`config.mk`:
```
export PLATFORM = ihp-sg13g2
export DESIGN_NAME = prog_loader
export DESIGN_NICKNAME = d
export VERILOG_FILES = /design/src/rtl/mips_pkg.sv /design/src/rtl/prog_loader.sv
export SDC_FILE = /design/constraint.sdc
export NUM_CORES = 1
export LEC_CHECK = 0
export ABC_AREA = 1
export BUFFER_PORTS_ARGS = -buffer_cell sg13g2_buf_4
export CAP_MARGIN = 20
export CORE_UTILIZATION = 50
export CTS_CLUSTER_SIZE = 4
export DETAILED_ROUTE_END_ITERATION = 8
export PLACE_DENSITY = 0.74
export SETUP_SLACK_MARGIN = 0.02
export SYNTH_ARGS = -nofsm -noshare
export SYNTH_HDL_FRONTEND = slang
export SYNTH_SLANG_ARGS = --single-unit
```
`constraint.sdc`:
```
create_clock -name clk -period 8.4 [get_ports clk]
set_input_delay 1.68 -clock clk [delete_from_list [all_inputs] [get_ports clk]]
set_output_delay 1.68 -clock clk [all_outputs]
set_load 0.02 [all_outputs]
```
`src/rtl/mips_pkg.sv`:
```
// Shared MIPS-system types and constants.
// Also holds the boot loader's state encoding and frame constants.
package mips_pkg;

  typedef enum logic [2:0] {
    IDLE,
    LEN_HI,
    LEN_LO,
    DATA,
    CSUM,
    DONE,
    ERROR
  } loader_state_t;

  localparam int LOADER_LEN_WIDTH = 16;
  localparam int BYTES_PER_WORD   = 4;

endpackage

```
`src/rtl/prog_loader.sv`:
```
// Boot-time program loader: framed byte stream -> big-endian 32-bit words
// written to instruction memory; holds the core in reset until a good image lands.
//
//   state  | meaning
//   IDLE   | after reset, waiting for start
//   LEN_HI | expecting word-count high byte
//   LEN_LO | expecting word-count low byte, length validated here
//   DATA   | packing data bytes into words, writing each completed word
//   CSUM   | expecting the XOR checksum byte
//   DONE   | image accepted, core released from reset
//   ERROR  | bad length or checksum, core held in reset
module prog_loader
  import mips_pkg::*;
#(
  parameter int ADDR_SIZE   = 1024,
  parameter int ADDR_WIDTH  = 32,
  parameter int INSTR_WIDTH = 32
) (
  input  logic                   clk,
  input  logic                   rst,
  input  logic                   start,
  input  logic                   rx_valid,
  input  logic [7:0]             rx_data,
  output logic                   rx_ready,
  output logic                   imem_we,
  output logic [ADDR_WIDTH-1:0]  imem_addr,
  output logic [INSTR_WIDTH-1:0] imem_wdata,
  output logic                   cpu_rst,
  output logic                   busy,
  output logic                   done,
  output logic                   error
);

  localparam int IDX_W = $clog2(ADDR_SIZE) + 1;
  localparam int CNT_W = $clog2(BYTES_PER_WORD);

  loader_state_t               state;
  logic [IDX_W-1:0]            word_idx;
  logic [IDX_W-1:0]            word_len;
  logic [CNT_W-1:0]            byte_cnt;
  logic [7:0]                  len_hi;
  logic [7:0]                  csum;
  logic [INSTR_WIDTH-9:0]      word_buf;

  logic                        xfer;
  logic [LOADER_LEN_WIDTH-1:0] len_rx;
  logic                        len_bad;
  logic [IDX_W-1:0]            idx_nxt;

  assign rx_ready = (state == LEN_HI) || (state == LEN_LO) ||
                    (state == DATA)   || (state == CSUM);
  assign busy     = rx_ready;
  assign cpu_rst  = (state != DONE);
  assign done     = (state == DONE);
  assign error    = (state == ERROR);

  assign xfer     = rx_valid && rx_ready;
  assign len_rx   = {len_hi, rx_data};
  assign len_bad  = (len_rx == '0) || (32'(len_rx) > 32'(ADDR_SIZE));
  assign idx_nxt  = word_idx + 1'b1;

  always_ff @(posedge clk or posedge rst) begin
    if (rst) begin
      state      <= IDLE;
      word_idx   <= '0;
      word_len   <= '0;
      byte_cnt   <= '0;
      len_hi     <= '0;
      csum       <= '0;
      word_buf   <= '0;
      imem_we    <= 1'b0;
      imem_addr  <= '0;
      imem_wdata <= '0;
    end else begin
      imem_we <= 1'b0;
      case (state)
        IDLE, DONE, ERROR: begin
          if (start) begin
            state    <= LEN_HI;
            word_idx <= '0;
            byte_cnt <= '0;
            csum     <= '0;
          end
        end
        LEN_HI: begin
          if (xfer) begin
            len_hi <= rx_data;
            state  <= LEN_LO;
          end
        end
        LEN_LO: begin
          if (xfer) begin
            word_len <= IDX_W'(len_rx);
            state    <= len_bad ? ERROR : DATA;
          end
        end
        DATA: begin
          if (xfer) begin
            csum     <= csum ^ rx_data;
            byte_cnt <= byte_cnt + 1'b1;
            // First three bytes are buffered; the fourth completes and writes the word.
            case (byte_cnt)
              2'd0: word_buf[23:16] <= rx_data;
              2'd1: word_buf[15:8]  <= rx_data;
              2'd2: word_buf[7:0]   <= rx_data;
              default: begin
                imem_we    <= 1'b1;
                imem_addr  <= ADDR_WIDTH'(word_idx) << 2;
                imem_wdata <= {word_buf, rx_data};
                word_idx   <= idx_nxt;
                if (idx_nxt == word_len) state <= CSUM;
              end
            endcase
          end
        end
        CSUM: begin
          if (xfer) state <= (rx_data == csum) ? DONE : ERROR;
        end
        default: state <= IDLE;
      endcase
    end
  end

endmodule
```
==> results of run 1 <==
[routing by layer]
layer / GRT usage / wire length (microns) / vias up
Metal1: - / - / 1845
Metal4: 0.00145 / 308 / 0
Metal2: 0.190 / 8140 / 1603
Metal3: 0.117 / 6790 / 78
Metal5: 0 / 0 / -
[state kept, by name, summed over array words and instances (netlist names), 2 cells and up]
signal	count
byte_cnt	2
csum	8
imem_addr	11
imem_wdata	32
len_hi	8
state	3
word_buf	24
word_idx	11
word_len	11
[synthesized netlist by cell type (all sizes together)]
master / n
dfrbpq: 111
nand2: 99
o21ai: 60
buf: 39
inv: 38
nor2: 30
mux2: 29
a21oi: 21
nand3: 17
xnor2: 13
nor3: 12
xor2: 8
nand4: 3
nor4: 3
nand2b: 2
a21o: 1
tielo: 1
[worst max-delay path by stage]
stage               startpoint        endpoint  slack, ns  cells past startpoint
floorplan                  rst     byte_cnt[0]       4.61                      1
CTS                   state[0]            busy       5.46                      5
detailed placement    rx_valid  imem_wdata[20]       5.31                      7
finish                state[0]            busy       5.45                      5
global placement      rx_valid  imem_wdata[25]       5.34                      7
global route          state[0]            busy       5.34                      5
[metrics by stage]
step	cells	hold WS, ns	util	area (sq um)	setup slack (ns)
after detailed placement	566	0.281	0.578	9840	5.31
final	584	0.290	0.601	10200	5.45
after global routing	584	0.313	0.601	10200	5.34
after global placement	566	0.278	0.578	9840	5.34
after floorplan	507	0.268	-	8970	4.61
after CTS	584	0.294	0.601	10200	5.46
[tightest hold or removal path: cells and delay by family (launching register included)]
| kind | cells | cell delay, ns |
|---|---|---|
| AND/OR/NAND/NOR | 1 | 0.04 |
| AO/OA/AOI/OAI | 1 | 0.04 |
| flip-flops | 1 | 0.18 |
[logic make-up (layout without fill, tap and decap cells)]
family | count (synthesis) | count (layout)
AND/OR/NAND/NOR | 166 | 166
flip-flops | 111 | 111
AO/OA/AOI/OAI | 82 | 82
buffers and inverters | 77 | 154
multiplexers | 29 | 29
XOR/XNOR | 21 | 21
other | 1 | 21
[final cells by class]
cell class                      instances  area, sq um
Inverter                               38          209
Clock buffer                           17          392
Fill cell                             860         6790
Multi-Input combinational cell        298         2890
Sequential cell                       111         5440
Tie cell                               21          152
Clock inverter                          1         5.44
Timing Repair Buffer                   98         1150
[power by group through the flow]
stage	Clock [W]	Combinational [W]	Sequential [W]
6_report	0.000267	0.000299	0.000984
3_3_place_gp	0	0.000287	0.000988
2_1_floorplan	0	0.000173	0.000997
4_1_cts	0.000271	0.000300	0.000985
5_1_grt	0.000291	0.000333	0.000997
3_5_place_dp	0	0.000298	0.000993
==> results.yml, run 1 <==
floorplanning:
  taps: 0
  die_h_microns: 168
  ios: 82
  dieArea_sq_um: 28200
  core_area_sq_um: 17000
  initial_core_util: 0.518
  fp-row-count: 34
  die_w_microns: 168
worst_setup_path:
  worstPathRequired_ns: 6.72
  critPathBufInv: 2
  crit_family: "simple AND/OR/NAND/NOR gates"
  ff2ff_path_depth: 10
  crit_path_top_delay_cell: "nor3_1"
  cpPeakStageDelay_ns: 0.29
  reg2reg_to: "imem_addr[7]"
  r2r_setup_slack_ns: 6.40
  crit_path_cell_trace: "inv_1 -> nor3_1 -> nor2_1 -> nand2_1 -> buf_4"
  crit_type: "reg2out"
  startpoint_type: "flip-flop"
  cp_max_fo: 6
  crit_arrival_ns: 1.27
  end_kind: "output port"
  r2r-start: "state[0]"
timing:
  final-setup-viol-count: 0
  rsz0062_at_grt: "false"
  drv_fanout: 1
  skew_ns: 0.0111
  fin_crit_sh: 0.351
  setup-tns-final_ns: 0
  slew_violations: 0
  timing.fmax_ghz: 0.339
  relSlewSlack: 0.872
  max_slew.worst_pin.slew_ns: 0.320
  hold_viol: 0
  period_needed_ns: 2.95
global_route:
  grt_pass1_wl_microns: 24200
  grt_pass1_vias: 3733
  grt_max_degree: 17
  grtUsageTotal: 0.0750
  antenna_found_initial: 0
  grt_overflow: 0
logic_synthesis:
  syn_inst: 487
  yosysWarnings: 1
  avgSynthCellArea_sq_um: 18.1
  synth_comb_area_leader: "simple AND/OR/NAND/NOR gates"
  synth_mux_area_frac: 0.0596
  ys_seq_area_frac: 0.616
  synth_compound_area_frac: 0.0847
  synth.top_cells.by_area: "dfrbpq_1 (62%), nand2_1 (7.8%), o21ai_1 (6.2%), mux2_1 (6.0%), buf_1 (3.2%)"
  yosys.area.top_type: "dfrbpq_1"
  synth_simple_gate_area_frac: 0.149
  yosysTopAreaCellShare: 0.616
  synthXorXnorAreaFrac: 0.0345
  synth-seq-cells: 111
  synth_area_sq_um: 8830
  yosysUniqueCellTypes: 20
layout:
  final_common_cell: "dfrbpq_1"
  layout_common_cells: "dfrbpq_1 (111), nand2_1 (95), buf_4 (61)"
  drive_gt1_frac: 0.144
  syn2layout_area_growth_pct: 15.9
  diodes: 0
  nets: 597
clocking:
  cts.clk_slew.worst_paths_ns: 0.04
  cts_sinks: 111
  cts_buffer_depth: 2
  ctsHoldBuffers: 0
  cts_made_buffers: 17
  clk_latency_ns: 0.34
  htree_levels: 4
  cts_root_buf: "buf_4"
  post-cts-setup-buffers: 0
  ctsResizeCount: 0
  cts_tree: "done"
pwr:
  pwr_density_cell_nw_per_um2: 151
  p_int_w: 0.00120
  finalPower_w: 0.00155
  p_clk_frac: 0.172
  p_sw_w: 0.000351
  power_frac_seq: 0.635
  power.leakage_nw: 489
  pwr-share-comb: 0.193
  p_sw_frac: 0.226
  ir_worst_vdd_uv: 1640
route:
  drtIter0Drc: 228
  drt_first_pass_iters: 4
  route.antenna.remaining_nets: 0
  via_per_inst: 6.04
  vias: 3526
  avgRoutedWirePerCell_microns: 26.1
  wirelength_microns: 15200
  drcViolationCount: 0
hold_path:
  hold_end: "word_buf[7]"
  min_from: "word_buf[7]"
  hp-class: "reg2reg"
  hold_depth: 2
status:
  outcome: "complete, but fails checks"
  violations: "fanout limit"
run:
  maxCapViolations: 0
place:
  io_buffer_count: 60
  place.gp.congestion: 0.528
  hpwl_microns: 11600
Note: power is estimated with default switching activity, not from simulation.
==> run 2, diff against run 1 <==
- PLACE_DENSITY: 0.74 -> 0.77
- clock period: 8.4 -> 2.65 ns (I/O delays scaled with it)
==> run 2 against run 1 <==
Against the previous run: the run still ends with fanout limit unresolved; non-clock buffer count grew 3; setup slack lost 4.7 ns; hold slack gained 0.0031 ns; register-to-register slack lost 5.6 ns; via count grew 2.2%; combinational power grew to 3.2 times the previous value; sequential power grew to 3.2 times the previous value; flip-flop and latch count is the same; core utilization grew 0.16 points.
==> results.yml, run 2 (same netlist as run 1, synthesis figures left out) <==
layout:
  nFillCells: 859
  reg_top3: "imem_wdata: 32 flops, word_buf: 24 flops"
  regMostFlops: "imem_wdata"
  largest_reg_flops: 32
  nets: 600
  multi_input_comb_area_sq_um: 2890
  fin_area_sq_um: 10300
  layout_common_cells: "dfrbpq_1 (111), nand2_1 (95), buf_4 (61)"
  ff_latch_area_sq_um: 5440
  drive_gt1_frac: 0.148
  final_common_cell: "dfrbpq_1"
  diodes: 0
  syn2layout_area_growth_pct: 16.2
  utilization: 0.603
timing:
  final-setup-viol-count: 0
  setup-tns-final_ns: 0
  timing.fmax_ghz: 0.536
  skew_ns: 0.00325
  max_slew.worst_pin.slew_ns: 0.440
  fin_crit_sh: 0.704
  fin_hold_ws_ns: 0.294
  period_needed_ns: 1.86
  relSlewSlack: 0.825
  hold_viol: 0
  drv_fanout: 1
  rsz0062_at_grt: "false"
  slew_violations: 0
floorplanning:
  die_w_microns: 168
  fp-row-count: 34
  core_area_sq_um: 17000
  dieArea_sq_um: 28200
  initial_core_util: 0.518
  ios: 82
  taps: 0
  die_h_microns: 168
route:
  drcViolationCount: 0
  route.antenna.remaining_nets: 0
  avgRoutedWirePerCell_microns: 26.0
  wl_metal2_microns: 8010
  route.metal3.wl_microns: 6940
  vias: 3605
  drtIter0Drc: 127
  drt_first_pass_iters: 4
  wirelength_microns: 15300
  metal4WireLength_microns: 321
  via_per_inst: 6.14
clocking:
  ctsResizeCount: 0
  post-cts-setup-buffers: 0
  clk_latency_ns: 0.34
  cts_buffer_depth: 2
  cts_root_buf: "buf_4"
  htree_levels: 4
  ctsHoldBuffers: 0
  cts_sinks: 111
  cts_tree: "done"
  cts_made_buffers: 17
  cts.clk_slew.worst_paths_ns: 0.04
worst_setup_path:
  crit_type: "reg2reg"
  crit_arrival_ns: 2.07
  end_kind: "flip-flop"
  startpoint_type: "flip-flop"
  cp_max_fo: 8
  worstPathRequired_ns: 2.85
pwr:
  ir_worst_vdd_uv: 13000
  pwr_density_cell_nw_per_um2: 478
  power.leakage_nw: 488
hold_path:
  hp-class: "reg2reg"
status:
  violations: "fanout limit"
  outcome: "complete, but fails checks"
global_route:
  grt_overflow: 0
  grt_pass1_wl_microns: 24500
  grtUsageTotal: 0.0762
  antenna_found_initial: 0
  grt_max_degree: 17
  grt_pass1_vias: 3685
place:
  hpwl_microns: 11800
  place_area_sq_um: 9860
  io_buffer_count: 60
  place.gp.congestion: 0.523
run:
  maxCapViolations: 0
## run 2: worst paths after layout
path                                    from        endpoint  slack (ns)  depth (start not counted)
worst max-delay path                state[0]     word_idx[4]        0.79                          7
worst min-delay path            word_buf[19]    word_buf[19]        0.29                          2
worst max register to register      state[0]     word_idx[4]        0.79                          7
worst min register to register  word_buf[19]    word_buf[19]        0.29                          2
max in group asynchronous                rst  imem_wdata[14]        1.48                          5
min in group asynchronous                rst        state[1]        0.45                          2
## run 2: area by class of cell
cell class | instances | share of cell area
clock buffer | 17 | 0.0382
clock inverter | 1 | 0.000531
inverter | 38 | 0.0205
multi-input combinational | 298 | 0.282
sequential | 111 | 0.530
tie | 21 | 0.0149
timing repair buffer | 101 | 0.114
## run 2: report_power, final
group	switching, W	internal, W
combinational	0.000531	0.000420
sequential	0.000196	0.00292
clock	0.000381	0.000457
## run 2: through the flow
stage / setup WS (ns) / std cells / power, W
2_1_floorplan: 0.940 / 507 / 0.00370
3_3_place_gp: 0.888 / 569 / 0.00404
3_5_place_dp: 0.794 / 569 / 0.00409
4_1_cts: 0.773 / 587 / 0.00493
5_1_grt: 0.538 / 587 / 0.00513
6_report: 0.785 / 587 / 0.00491
## run 2: critical path, cell delays in order, from the launching register on
cell and delay (ns):
dfrbpq_1 0.23, inv_1 0.08, nor3_1 0.29, nand2_2 0.19, nor2_1 0.40, inv_1 0.24, buf_1 0.19, o21ai_1 0.12
## run 2: metal layers
layer   track usage  part of all wire  up-vias
Metal1            -                 -     1843
Metal2        0.193              0.52     1677
Metal3        0.120              0.45       76
Metal4            0             0.021        9
Metal5            0            0.0010        -
